File: config.mk
export PLATFORM = ihp-sg13g2
export DESIGN_NAME = bullet_collider
export DESIGN_NICKNAME = d
export VERILOG_FILES = /design/src/rtl/bullet_collider.sv
export SDC_FILE = /design/constraint.sdc
export NUM_CORES = 1
export LEC_CHECK = 0
export BUFFER_PORTS_ARGS = -buffer_cell sg13g2_buf_2
export CAP_MARGIN = 10
export CORE_AREA = 35 35 124 127
export CTS_BUF_LIST = sg13g2_buf_2
export DETAILED_ROUTE_END_ITERATION = 10
export DIE_AREA = 0 0 159 162
export GPL_ROUTABILITY_DRIVEN = 0
export PLACE_DENSITY = 0.89
export SYNTH_ARGS = -nofsm -noshare
export SYNTH_HDL_FRONTEND = slang
export SYNTH_SLANG_ARGS = --single-unit
File: constraint.sdc
create_clock -name clock -period 3 [get_ports clock]
set_input_delay 0.45 -clock clock [delete_from_list [all_inputs] [get_ports clock]]
set_output_delay 0.45 -clock clock [all_outputs]
set_load 0.03 [all_outputs]
File: src/rtl/bullet_collider.sv
// Bullet table scanner: walks the compacted bullet list once per calc window,
// tests each valid entry against the target box and clears hit or off-screen bullets.
module bullet_collider #(
  parameter int ENTRIES  = 64,
  parameter int ADDR_W   = 6,
  parameter int SIZE     = 32,
  parameter int TARGET_W = 64,
  parameter int TARGET_H = 32,
  parameter int SCREEN_W = 1280
) (
  input  logic              clock,
  input  logic              reset,
  input  logic              calc,
  input  logic [11:0]       target_x,
  input  logic [10:0]       target_y,
  input  logic              target_alive,
  output logic [ADDR_W-1:0] mem_rdaddress,
  input  logic [23:0]       mem_q,
  output logic [ADDR_W-1:0] mem_wraddress,
  output logic [23:0]       mem_data,
  output logic              mem_wren,
  output logic              busy,
  output logic              done,
  output logic              hit,
  output logic [7:0]        hit_count
);

  typedef enum logic [1:0] {
    IDLE   = 2'd0,
    ISSUE  = 2'd1,
    CHECK  = 2'd2,
    FINISH = 2'd3
  } state_t;

  localparam logic [ADDR_W-1:0] LAST_ADDR = ADDR_W'(ENTRIES - 1);

  state_t            state_r, state_s;
  logic              calc_d_r;
  logic [ADDR_W-1:0] rd_addr_r, rd_addr_s;
  logic [ADDR_W-1:0] wr_addr_r, wr_addr_s;
  logic              wren_r, wren_s;
  logic              busy_r, busy_s;
  logic              done_r, done_s;
  logic              hit_r, hit_s;
  logic [7:0]        count_r, count_s;

  logic              start_s;
  logic [12:0]       bx_s;
  logic [11:0]       by_s;
  logic              coll_s;
  logic              off_s;

  assign start_s = calc & ~calc_d_r;
  assign bx_s    = {1'b0, mem_q[12:1]};
  assign by_s    = {1'b0, mem_q[23:13]};

  // Box overlap uses one-bit-wider sums so edges near the top of the range never wrap.
  assign coll_s = target_alive
               && ((bx_s + 13'(SIZE)) > {1'b0, target_x})
               && (bx_s < ({1'b0, target_x} + 13'(TARGET_W)))
               && ((by_s + 12'(SIZE)) > {1'b0, target_y})
               && (by_s < ({1'b0, target_y} + 12'(TARGET_H)));
  assign off_s  = bx_s >= 13'(SCREEN_W);

  assign mem_rdaddress = rd_addr_r;
  assign mem_wraddress = wr_addr_r;
  assign mem_data      = 24'd0;
  assign mem_wren      = wren_r;
  assign busy          = busy_r;
  assign done          = done_r;
  assign hit           = hit_r;
  assign hit_count     = count_r;

  // Next-state and next-output decode; a low calc during a scan aborts it.
  always_comb begin
    state_s   = state_r;
    rd_addr_s = rd_addr_r;
    wr_addr_s = wr_addr_r;
    wren_s    = 1'b0;
    busy_s    = busy_r;
    done_s    = 1'b0;
    hit_s     = 1'b0;
    count_s   = count_r;
    case (state_r)
      IDLE: begin
        if (start_s) begin
          rd_addr_s = '0;
          count_s   = 8'd0;
          busy_s    = 1'b1;
          state_s   = ISSUE;
        end else begin
          busy_s = 1'b0;
        end
      end
      ISSUE: begin
        if (!calc) begin
          state_s = IDLE;
          busy_s  = 1'b0;
        end else begin
          state_s = CHECK;
        end
      end
      CHECK: begin
        if (!calc) begin
          state_s = IDLE;
          busy_s  = 1'b0;
        end else begin
          if (mem_q[0]) begin
            if (coll_s || off_s) begin
              wr_addr_s = rd_addr_r;
              wren_s    = 1'b1;
            end else begin
              wren_s = 1'b0;
            end
            hit_s = coll_s;
            if (coll_s && (count_r != 8'd255)) begin
              count_s = count_r + 8'd1;
            end else begin
              count_s = count_r;
            end
          end else begin
            hit_s = 1'b0;
          end
          // The table is compacted, so the first empty word ends the scan.
          if (!mem_q[0] || (rd_addr_r == LAST_ADDR)) begin
            state_s = FINISH;
            done_s  = 1'b1;
            busy_s  = 1'b0;
          end else begin
            rd_addr_s = rd_addr_r + ADDR_W'(1);
            state_s   = ISSUE;
          end
        end
      end
      FINISH: begin
        state_s = IDLE;
        busy_s  = 1'b0;
      end
      default: begin
        state_s = IDLE;
        busy_s  = 1'b0;
      end
    endcase
  end

  // State and registered outputs.
  always_ff @(posedge clock or negedge reset) begin
    if (!reset) begin
      state_r   <= IDLE;
      calc_d_r  <= 1'b0;
      rd_addr_r <= '0;
      wr_addr_r <= '0;
      wren_r    <= 1'b0;
      busy_r    <= 1'b0;
      done_r    <= 1'b0;
      hit_r     <= 1'b0;
      count_r   <= 8'd0;
    end else begin
      state_r   <= state_s;
      calc_d_r  <= calc;
      rd_addr_r <= rd_addr_s;
      wr_addr_r <= wr_addr_s;
      wren_r    <= wren_s;
      busy_r    <= busy_s;
      done_r    <= done_s;
      hit_r     <= hit_s;
      count_r   <= count_s;
    end
  end

endmodule

# [Yosys cells after proc, flatten, opt, wreduce, memory -nomap -nowiden]
# Cells that the tools add are included.
[word_totals] inputBits=51 wordCells=77 output_inout_bits=48 reg_bits=27
[classes] n_reduce_logical=14 n_lt_le_gt_ge=5 n_bitwise=2 eq_ne=12 add_sub_neg=6 muxes=29
[op_table] cell="$mux 8" n=4
[op_table] cell="$add 11x6->12 const B" n=2
[op_table] cell="$mux 6" n=3
[op_table] cell="$pmux 8 s2" n=1
[op_table] cell="$mux 1" n=14
[op_table] cell="$add 12x6->13 const B" n=1
[op_table] cell="$add 12x7->13 const B" n=1
[op_table] cell="$gt 13x12->1" n=1
[op_table] cell="$lt 12x13->1" n=1
[op_table] cell="$ge 12x11->1 const B" n=1
[op_table] cell="$gt 12x11->1" n=1
[op_table] cell="$lt 11x12->1" n=1
[op_table] cell="$ne 2x2->1 const B" n=6
[op_table] cell="$pmux 6 s2" n=1
[op_table] cell="$add 8x1->8 const B" n=1
[op_table] cell="$mux 2" n=4
[op_table] cell="$ne 8x8->1 const B" n=1
[op_table] cell="$pmux 2 s4" n=1
[op_table] cell="$reduce_and 4->1" n=2
[op_table] cell="$add 6x1->6 const B" n=1
[op_table] cell="$eq 6x6->1 const B" n=1
[op_table] cell="$logic_and 1x1->1" n=5
[op_table] cell="$reduce_and 5->1" n=1
[op_table] cell="$eq 2x2->1 const B" n=2
[op_table] cell="other kinds (10)" n=11

# [Logic depth before layout (Yosys ltp)]
# Gate-level depths: netlist of run 1.
[depth] ltp_word=11 depth_mapped=11

# [Worst setup path after synthesis of run 1]
# Ideal clock, no wire load.
[synth_path] path_kind="input port to flip-flop" from="in mem_q[7]" to="reg count_r[1], in the netlist hit_count[1]" setup_slack_ps=1117 stages=11 n_path_buf=2 t_required_ps=2872 setup_ps=128 arrival_time_ps=1755 path_cell_list="buf_8 -> nand4_1 -> nor2_2 -> a21o_1 -> and4_1 -> o21ai_1 -> a221oi_1 -> and4_1 -> buf_2 -> mux2_1 -> o21ai_1"
[synth_between] elab_chain_cells=9
[synth_rtl] item="start: declaration" line_no="18" source="input logic [23:0] mem_q,"
[synth_rtl] item="$add 12x6->13" line_no="59" source="&& ((bx_s + 13'(SIZE)) > {1'b0, target_x})"
[synth_rtl] item="$gt 13x12->1" line_no="59"
[synth_rtl] item="$logic_and 1x1->1" line_no="59"
[synth_rtl] item="$logic_and 1x1->1 *" line_no="60" source="&& (bx_s < ({1'b0, target_x} + 13'(TARGET_W)))"
[synth_rtl] item="$logic_and 1x1->1 *" line_no="61" source="&& ((by_s + 12'(SIZE)) > {1'b0, target_y})"
[synth_rtl] item="$logic_and 1x1->1 *" line_no="62" source="&& (by_s < ({1'b0, target_y} + 12'(TARGET_H)));"
[synth_rtl] item="$logic_and 1x1->1 *" line_no="116" source="if (coll_s && (count_r != 8'd255)) begin"
[synth_rtl] item="$ne 2x2->1 (no line) *"
[synth_rtl] item="$reduce_and 5->1 (no line) *"
[synth_rtl] item="end signal: assignment" line_no="167" source="count_r <= count_s;"
[synth_rtl] item="end: declaration" line_no="45" source="logic [7:0] count_r, count_s;"
# Mark *: on every way between the ends. The rest lies on a longest branch, timed or not.
# A chain may end at the register's enable or synchronous reset.

# [Worst setup path in the final report of run 1]
[layout_path] from="in target_x[6]" to="reg count_r[1], in the netlist hit_count[1]"
[layout_between] elab_chain_cells=8
[layout_rtl] item="start: declaration" line_no="14" source="input logic [11:0] target_x,"
[layout_rtl] item="$add 12x7->13 or $gt 13x12->1 (tied branches)" line_no="60, 59"
[layout_rtl] item="$lt 12x13->1 or $logic_and 1x1->1 (tied branches)" line_no="60, 59"
[layout_rtl] item="$logic_and 1x1->1 *" line_no="60"
[layout_rtl] item="$logic_and 1x1->1 *" line_no="61"
[layout_rtl] item="$logic_and 1x1->1 *" line_no="62"
[layout_rtl] item="$logic_and 1x1->1 *" line_no="116"
[layout_rtl] item="$ne 2x2->1 (no line) *"
[layout_rtl] item="$reduce_and 5->1 (no line) *"
# Marks and branches as above.

==> results of run 1 <==
[through the flow]
step	worst slack, ns	util, %	cells	hold slack (ns)	total power (W)
finish	0.937	66.1	429	0.326	0.000815
detailed placement	0.737	65.4	423	0.307	0.000718
global placement	0.817	65.4	423	0.294	0.000712
CTS	0.952	66.1	429	0.328	0.000815
floorplan	1.12	-	375	0.322	0.000656
global route	0.791	66.1	429	0.325	0.000851
[critical path: stages]
cell and delay [ns]:
buf_2 0.06, buf_1 0.16, nand4_1 0.23, o21ai_1 0.14
a22oi_1 0.10, a221oi_1 0.10, o21ai_1 0.08, a221oi_1 0.23
and4_1 0.32, mux2_1 0.20, o21ai_1 0.07
[final timing paths]
check	slack, ns	to	cells past startpoint	startpoint
max	0.94	hit_count[1]	11	target_x[6]
max reg2reg	1.43	mem_rdaddress[3]	7	state_r[1]
max in group asynchronous	1.99	mem_wraddress[2]	3	reset
min	0.33	mem_wraddress[0]	1	mem_wraddress[0]
min reg2reg	0.33	mem_wraddress[0]	1	mem_wraddress[0]
min in group asynchronous	0.44	hit	1	reset
[placed cells by master, fill, tap and decap left out, drive strengths merged, types with 9 or more instances in the layout]
cell,Yosys,routed
tielo,1,24
buf,34,87
a221oi,11,11
dfrbpq,27,27
nor2b,23,23
o21ai,34,34
inv,25,26
xnor2,12,12
nand2b,20,20
nor2,23,23
a21oi,20,20
nand3,12,12
nor3,9,9
a22oi,12,12
nand2,27,27
[cell families (layout without fill, tap and decap cells)]
| logic type | count (synthesis) | in the layout | share of synthesized area, % |
|---|---|---|---|
| other cells | 1 | 24 | 0.163 |
| flops | 27 | 27 | 29.6 |
| mux | 8 | 8 | 3.25 |
| buf+inv | 59 | 113 | 10.0 |
| xor+xnor | 20 | 20 | 6.50 |
| simple gates | 153 | 153 | 31.0 |
| compound gates | 84 | 84 | 19.5 |
[routing by layer]
| metal | global-route usage (%) | routed length (microns) | up-vias |
|---|---|---|---|
| Metal5 | 0 | 0 | - |
| Metal3 | 9.02 | 5050 | 58 |
| Metal2 | 13.8 | 5950 | 1142 |
| Metal4 | 0 | 228 | 0 |
| Metal1 | - | - | 1353 |
[layout make-up]
| type | instances | area, sq um | share of cell area (%) |
|---|---|---|---|
| Multi-Input combinational cell | 265 | 2690 | 52.7 |
| Sequential cell | 27 | 1320 | 25.9 |
| Timing Repair Buffer | 82 | 729 | 14.3 |
| Tie cell | 24 | 174 | 3.41 |
| Inverter | 25 | 136 | 2.67 |
| Clock buffer | 5 | 45.4 | 0.889 |
| Clock inverter | 1 | 5.44 | 0.107 |
[report_power, final]
group | switching [W] | internal (W) | total, W
combinational | 0.000120 | 0.0000766 | 0.000197
sequential | 0.0000115 | 0.000503 | 0.000515
clock | 0.0000692 | 0.0000345 | 0.000104
total | 0.000201 | 0.000614 | 0.000815
[state kept, by name, indices dropped and copies added, names as in the netlist]
signal and flops:
hit 1, mem_wren 1, done 1, calc_d_r 1
busy 1, mem_rdaddress 6, hit_count 8, mem_wraddress 6
state_r 2
==> reports/results.ini, run 1 <==
[flow_run]
maxCapViolCount = 0

[cts]
cts_buffers = 5
htree_levels = 2
cts_root_buf = buf_2
cts_buffer_depth = 2
cts_resized = 0
cts_tree = built
clk_latency_ns = 0.21
postCtsSetupBuffers = 0
cts.clk_slew.worst_paths_ns = 0.07
ctsHoldBuffers = 0
clock-sinks = 27

[die]
tap_cells = 0
boundaryPins = 99
dieArea_sq_um = 25800
coreArea_sq_um = 7720
std_cell_rows = 23
start_util_pct = 57.8
fp.dieH_microns = 162
die_x_microns = 159

[status]
status = complete, no violations

[min_path]
hold_class = flop to flop

[yosys]
synthTopCellsByArea = dfrbpq_1 (30%), o21ai_1 (6.9%), nor2b_1 (4.7%), nand2_1 (4.4%), buf_1 (4.2%)
synth.most_common_cell = o21ai_1
yosysWarningCount = 1
synth_cell_types = 31
synth_top_area_cell = dfrbpq_1
netlist.area_leader.share_pct = 29.6
synthFlopType = dfrbpq_1
synth_common_cells = o21ai_1 (34), dfrbpq_1 (27), nand2_1 (27)
ys_ff_latch = 27
netlist_area_sq_um = 4470
yosysSeqAreaShare_pct = 29.6
avgSynthCellArea_sq_um = 12.7
syn_inst = 352

[place]
hpwl_microns = 9670
port_buffers = 74
dpl_cell_area_sq_um = 5050

[setup_path]
crit_path_end_kind = flop
worstPathArrival_ns = 2.15
crit_type = primary input to flop
crit_fanout = 8
cp-start-kind = primary input
crit_required_ns = 3.08

[pwr]
p_leak_nw = 186
ir_drop_mv = 2.06
p_per_area_nw_per_um2 = 160

[route]
vias = 2553
first_pass_iters = 4
vias_per_cell = 5.95
drtIter0Drc = 191
drc = 0
ant_nets = 0
wl_per_cell_microns = 26.2
wl_microns = 11200

[timing]
final_max_slew_viol_count = 0
fin_skew_ns = 0.0116
drv_fanout = 0
fmax_ghz = 0.485
setup_viol = 0
fin_setup_tns_ns = 0
hold_viol_final = 0
fin_crit_sh_pct = 68.8
max_slew_margin_pct = 88.7
worst_pin_slew_ns = 0.284
fin_crit_ns = 2.06
rsz0062_at_grt = no

[global_routing]
grt_pass1_vias = 2466
grt_remaining_overflow = 0
grt_max_degree = 9
grt_usage_pct = 5.58
grt_pass1_wl_microns = 16600
antenna_found_initial = 0

[cells_and_area]
syn2layout_area_growth_pct = 14.3
finalNetCount = 481
fillers = 419
drive_gt1_share_pct = 18.6
diodes = 0
final_area_sq_um = 5100

Power figures use the tool's default switching activity.
==> run 2: changes to the inputs <==
- CORE_AREA: 35 35 124 127 -> 35 35 133 136
- DIE_AREA: 0 0 159 162 -> 0 0 168 171
- PLACE_DENSITY: 0.89 -> 0.78
- clock period: 3 -> 1.8 ns (I/O delays scaled with it)
==> reports/results.ini, run 2 (synthesized netlist as in run 1, its figures left out) <==
[cells_and_area]
finalNetCount = 513  ; was 481
fillers = 568  ; was 419
stdcell_count = 461  ; was 429
final_area_sq_um = 5410  ; was 5100 sq um
syn2layout_area_growth_pct = 21.0  ; was 14.3%
layout_common_cells = buf_2 (81), o21ai_1 (34), buf_1 (34), nand2_1 (27), dfrbpq_1 (27)  ; was buf_2 (79), o21ai_1 (34), nand2_1 (27), dfrbpq_1 (27), inv_1 (26)
seqCellArea_sq_um = 1320  ; unchanged
largest_reg_flops = 8  ; unchanged
drive_gt1_share_pct = 18.9  ; was 18.6%
multiInputGateArea_sq_um = 2690  ; about the same
diodes = 0  ; unchanged
final_common_cell = buf_2  ; unchanged

[cts]
cts_tree = built  ; unchanged
clk_latency_ns = 0.20  ; was 0.21 ns
cts.clk_slew.worst_paths_ns = 0.07  ; about the same
cts_buffer_depth = 2  ; unchanged
htree_levels = 2  ; unchanged
clock-sinks = 27  ; unchanged
cts_root_buf = buf_2  ; unchanged
cts_buffers = 5  ; unchanged
ctsHoldBuffers = 0  ; unchanged

[min_path]
min_from = calc  ; was mem_wraddress[0]
min_path_cells = 1  ; unchanged
hold_class = primary input to flop  ; was flop to flop
whs_endpoint = calc_d_r  ; was mem_wraddress[0]

[pwr]
p_per_area_nw_per_um2 = 255  ; was 160 nW/um^2
combPwrFrac_pct = 25.2  ; was 24.2%
p_sw_share_pct = 24.5  ; was 24.6%
seq_power_share_pct = 62.2  ; was 63.1%
ir_drop_mv = 3.59  ; was 2.06 mV
p_leak_nw = 260  ; was 186 nW
power.internal_w = 0.00104  ; was 0.000614 W
p_switching_w = 0.000337  ; was 0.000201 W
p_clk_share_pct = 12.6  ; was 12.7%

[timing]
hold_viol_final = 0  ; unchanged
fin_skew_ns = 0.00718  ; was 0.0116 ns
fin_crit_ns = 1.65
rsz0062_at_grt = no  ; unchanged
final_max_slew_viol_count = 0  ; unchanged
max_slew_margin_pct = 90.9  ; was 88.7%
fmax_ghz = 0.608
fin_setup_tns_ns = 0  ; unchanged
worst_pin_slew_ns = 0.229  ; was 0.284 ns
fin_crit_sh_pct = 91.4
setup_viol = 0  ; unchanged
layout_setup_ws_ns = 0.155  ; was 0.937 ns
drv_fanout = 0  ; unchanged

[route]
vias = 2618  ; was 2,553
ant_nets = 0  ; unchanged
vias_per_cell = 5.68  ; was 5.95
metal3_length_microns = 5320  ; was 5050 microns
drc = 0  ; unchanged
drtIter0Drc = 182  ; was 191
wl_metal4_microns = 237  ; was 228 microns
first_pass_iters = 4  ; unchanged
wl_metal2_microns = 5880  ; was 5950 microns
wl_microns = 11400  ; was 11,200 microns
wl_per_cell_microns = 24.8  ; was 26.2 microns
top_layer = Metal4  ; unchanged

[die]
dieArea_sq_um = 28700  ; was 25,800 sq um
std_cell_rows = 25  ; was 23
boundaryPins = 99  ; unchanged
coreArea_sq_um = 9250  ; was 7720 sq um
die_x_microns = 168  ; was 159 microns
fp.dieH_microns = 171  ; was 162 microns
start_util_pct = 48.3  ; was 57.8%
tap_cells = 0  ; unchanged

[flow_run]
maxCapViolCount = 0  ; unchanged

[setup_path]
crit_buf_inv = 3  ; was 2
crit_slowest_cell = a221oi_1  ; was and4_1
worst-r2r-setup-slack_ns = 0.34  ; was 1.43 ns
worstPathArrival_ns = 1.74  ; was 2.15 ns
crit_required_ns = 1.89  ; was 3.08 ns
slowest_delay_ns = 0.25  ; was 0.32 ns
crit_chain = buf_2 > buf_8 > buf_1 > xnor2_1 > nand2_1 > nand2_1 > a221oi_1 > o21ai_1 > a221oi_1 > nand3_1 > a21o_2 > mux2_1  ; was buf_2 > buf_1 > nand4_1 > o21ai_1 > a22oi_1 > a221oi_1 > o21ai_1 > a221oi_1 > and4_1 > mux2_1 > o21ai_1
reg2reg_depth = 9  ; was 7
r2r_start = hit_count[3]  ; was state_r[1]
cp-start-kind = primary input  ; unchanged
cpLargestDelayFamily = compound AO/OA/AOI/OAI gates  ; unchanged
r2r-end = hit_count[2]  ; was mem_rdaddress[3]
crit_type = primary input to flop  ; unchanged
crit_path_end_kind = flop  ; unchanged
crit_fanout = 7  ; was 8

[status]
status = complete, no violations  ; unchanged

[place]
placedCellCount = 454  ; was 423
hpwl_microns = 10000  ; was 9670 microns
dpl_cell_area_sq_um = 5350  ; was 5050 sq um
post-place-ws_ns = -0.0929  ; was 0.737 ns
port_buffers = 74  ; unchanged

[global_routing]
grt_remaining_overflow = 0  ; unchanged
grt_usage_pct = 5.18  ; was 5.58%
grt_max_degree = 9  ; unchanged
grt_pass1_wl_microns = 17100  ; was 16,600 microns
grt_pass1_vias = 2537  ; was 2,466
antenna_found_initial = 0  ; unchanged

## run 2: per-stage QoR
step           utilization [%]  hold WS (ns)  total power, W
4_1_cts                   58.3         0.178         0.00138
5_1_grt                   58.4         0.151         0.00144
2_1_floorplan                -         0.302         0.00109
6_report                  58.4         0.186         0.00138
3_5_place_dp              57.8         0.297         0.00122
3_3_place_gp              57.8         0.293         0.00121
## run 2: worst register-to-register path, delay by kind of cell, from the launching register on
family                 cells  stage delay, ns
AO/OA/AOI/OAI              1            0.07
AND/OR/NAND/NOR            7            0.91
buffers and inverters      1            0.10
flip-flops                 1            0.26
## run 2: final cells by class
type	instances	area share (%)
Clock buffer	5	0.839
Clock inverter	1	0.101
Inverter	25	2.52
Multi-Input combinational cell	265	49.8
Sequential cell	27	24.5
Tie cell	24	3.22
Timing Repair Buffer	114	19.1
## run 2: timing repair
item,in CTS,in global routing
endpoints found under the setup margin,0,6
resized for setup,0,1
setup buffers,0,1
## run 2: metal layers
layer / track usage, % / vias up
Metal5: 0 / -
Metal2: 12.6 / 1144
Metal4: 0 / 0
Metal3: 8.54 / 50
Metal1: - / 1424
## run 2: worst max-delay path by stage
stage               cells past startpoint        start                to
finish                                 12  target_x[6]  mem_wraddress[1]
global route                           12  target_x[6]  mem_wraddress[2]
detailed placement                     11  target_x[6]  mem_wraddress[5]
CTS                                    11  target_x[6]  mem_wraddress[2]
global placement                       12  target_x[6]  mem_wraddress[2]
floorplan                              11     mem_q[7]      hit_count[1]
## run 2: power groups by stage
stage / Sequential [W] / Combinational, W / Clock [W]
2_1_floorplan: 0.000890 / 0.000203 / 0
3_3_place_gp: 0.000873 / 0.000336 / 0
3_5_place_dp: 0.000874 / 0.000343 / 0
4_1_cts: 0.000856 / 0.000344 / 0.000179
5_1_grt: 0.000856 / 0.000383 / 0.000204
6_report: 0.000857 / 0.000347 / 0.000174
==> run 3: changes to the inputs <==
- CORE_AREA: 35 35 133 136 -> 35 35 136 139
- CTS_BUF_LIST: sg13g2_buf_2 -> default
- DIE_AREA: 0 0 168 171 -> 0 0 171 174
- PLACE_DENSITY: 0.78 -> 0.74
==> reports/results.ini, run 3 (synthesized netlist as in run 1, its figures left out) <==
[status]
status = complete, no violations  ; unchanged

[cells_and_area]
syn2layout_area_growth_pct = 20.3  ; was 21.0%
drive_gt1_share_pct = 18.7  ; was 18.9%
multiInputGateArea_sq_um = 2690  ; unchanged
fillers = 574  ; was 568
stdcell_count = 459  ; was 461
seqCellArea_sq_um = 1320  ; unchanged
largest_reg_flops = 8  ; unchanged
layout_common_cells = buf_2 (78), o21ai_1 (34), buf_1 (33), nand2_1 (27), dfrbpq_1 (27)  ; was buf_2 (81), o21ai_1 (34), buf_1 (34), nand2_1 (27), dfrbpq_1 (27)
final_area_sq_um = 5370  ; was 5410 sq um
final_common_cell = buf_2  ; unchanged
finalNetCount = 511  ; was 513
diodes = 0  ; unchanged

[cts]
clock-sinks = 27  ; unchanged
cts_tree = built  ; unchanged
cts_buffer_depth = 2  ; unchanged
cts.clk_slew.worst_paths_ns = 0.05  ; was 0.07 ns
ctsHoldBuffers = 0  ; unchanged
cts_root_buf = buf_4  ; was buf_2
clk_latency_ns = 0.20  ; about the same
cts_buffers = 5  ; unchanged
htree_levels = 2  ; unchanged
postCtsSetupBuffers = 0  ; unchanged

[min_path]
hold_class = primary input to flop  ; unchanged

[die]
std_cell_rows = 26  ; was 25
start_util_pct = 45.1  ; was 48.3%
dieArea_sq_um = 29800  ; was 28,700 sq um
coreArea_sq_um = 9910  ; was 9250 sq um
boundaryPins = 99  ; unchanged
die_x_microns = 171  ; was 168 microns
tap_cells = 0  ; unchanged
fp.dieH_microns = 174  ; was 171 microns

[setup_path]
crit_path_end_kind = flop  ; unchanged
crit_required_ns = 1.88  ; was 1.89 ns
worstPathArrival_ns = 1.75  ; was 1.74 ns
cp-start-kind = primary input  ; unchanged
crit_fanout = 7  ; unchanged
crit_type = primary input to flop  ; unchanged

[global_routing]
grt_max_degree = 9  ; unchanged
grt_usage_pct = 5.00  ; was 5.18%
grt_remaining_overflow = 0  ; unchanged
antenna_found_initial = 0  ; unchanged
grt_pass1_wl_microns = 17100  ; about the same
grt_pass1_vias = 2611  ; was 2,537

[timing]
fin_skew_ns = 0.00173  ; was 0.00718 ns
holdWs_ns = 0.195  ; was 0.186 ns
setup_viol = 0  ; unchanged
max_slew_margin_pct = 91.0  ; was 90.9%
final_max_slew_viol_count = 0  ; unchanged
hold_viol_final = 0  ; unchanged
rsz0062_at_grt = no  ; unchanged
drv_fanout = 0  ; unchanged
fin_crit_sh_pct = 92.5  ; was 91.4%
fin_crit_ns = 1.67  ; was 1.65 ns
worst_pin_slew_ns = 0.226  ; was 0.229 ns
fin_setup_tns_ns = 0  ; unchanged
fmax_ghz = 0.600  ; was 0.608 GHz

[route]
wl_per_cell_microns = 25.1  ; was 24.8 microns
vias = 2631  ; was 2,618
wl_microns = 11500  ; was 11,400 microns
wl_metal2_microns = 6130  ; was 5880 microns
drc = 0  ; unchanged
ant_nets = 0  ; unchanged
first_pass_iters = 4  ; unchanged
wl_metal4_microns = 227  ; was 237 microns
vias_per_cell = 5.73  ; was 5.68
metal3_length_microns = 5150  ; was 5320 microns
drtIter0Drc = 156  ; was 182

[pwr]
power_w = 0.00143  ; was 0.00138 W
p_leak_nw = 308  ; was 260 nW
ir_drop_mv = 2.46  ; was 3.59 mV
p_per_area_nw_per_um2 = 267  ; was 255 nW/um^2

[place]
placedCellCount = 453  ; was 454
port_buffers = 74  ; unchanged
hpwl_microns = 10100  ; was 10,000 microns
dpl_cell_area_sq_um = 5290  ; was 5350 sq um

[flow_run]
maxCapViolCount = 0  ; unchanged

-- run 3: cell types whose count changed in the layout (fill, tap and decap cells not counted), sizes merged --
cell  change
buf       -2
-- run 3: report_power, final --
part | total [W] | switching [W] | internal [W]
Sequential | 0.000864 | 0.0000191 | 0.000845
Combinational | 0.000344 | 0.000205 | 0.000139
Clock | 0.000226 | 0.000121 | 0.000104
Total | 0.00143 | 0.000345 | 0.00109
-- run 3: final cells by class --
class / count / share of cell area [%]
clock inverters: 1 / 0.101
inverters: 25 / 2.53
clock buffers: 5 / 1.35
flip-flops and latches: 27 / 24.6
multi-input cells: 265 / 50.1
repair buffers: 112 / 18.1
tie cells: 24 / 3.24
-- run 3: timing repair --
| item | CTS | global route |
|---|---|---|
| resized for setup | 0 | 1 |
| endpoints found under the setup margin | 0 | 2 |
| hold endpoints to repair | 0 | 0 |
-- run 3: layer usage --
metal / vias up / track usage [%] / part of all wire [%]
Metal1: 1419 / - / -
Metal2: 1160 / 12.2 / 53
Metal3: 52 / 8.14 / 45
Metal4: 0 / 0 / 2.0
Metal5: - / 0 / 0
-- run 3: worst max-delay path, cell delays in order --
cell and delay (ns):
buf_2 0.07, buf_2 0.11, nand2_1 0.09, xor2_1 0.12, xnor2_1 0.11, a221oi_1 0.09
nand2b_1 0.09, a221oi_1 0.21, nand3_1 0.17, a21o_2 0.25, mux2_1 0.16
-- run 3: path summary, 6_finish.rpt --
| check | start | endpoint | slack [ns] | depth (start not counted) |
|---|---|---|---|---|
| max in group asynchronous | reset | hit_count[6] | 1.19 | 2 |
| min | calc | calc_d_r | 0.19 | 1 |
| min reg2reg | busy | busy | 0.31 | 2 |
| max reg2reg | hit_count[2] | hit_count[3] | 0.36 | 9 |
| max | mem_q[7] | mem_wraddress[1] | 0.13 | 11 |
| min in group asynchronous | reset | mem_rdaddress[3] | 0.31 | 1 |
-- run 3: through the flow --
step           util, %  worst slack, ns
2_1_floorplan        -           0.0967
3_3_place_gp      53.4          -0.0992
3_5_place_dp      53.4           -0.116
4_1_cts           54.2           0.0822
5_1_grt           54.2           0.0217
6_report          54.2            0.134
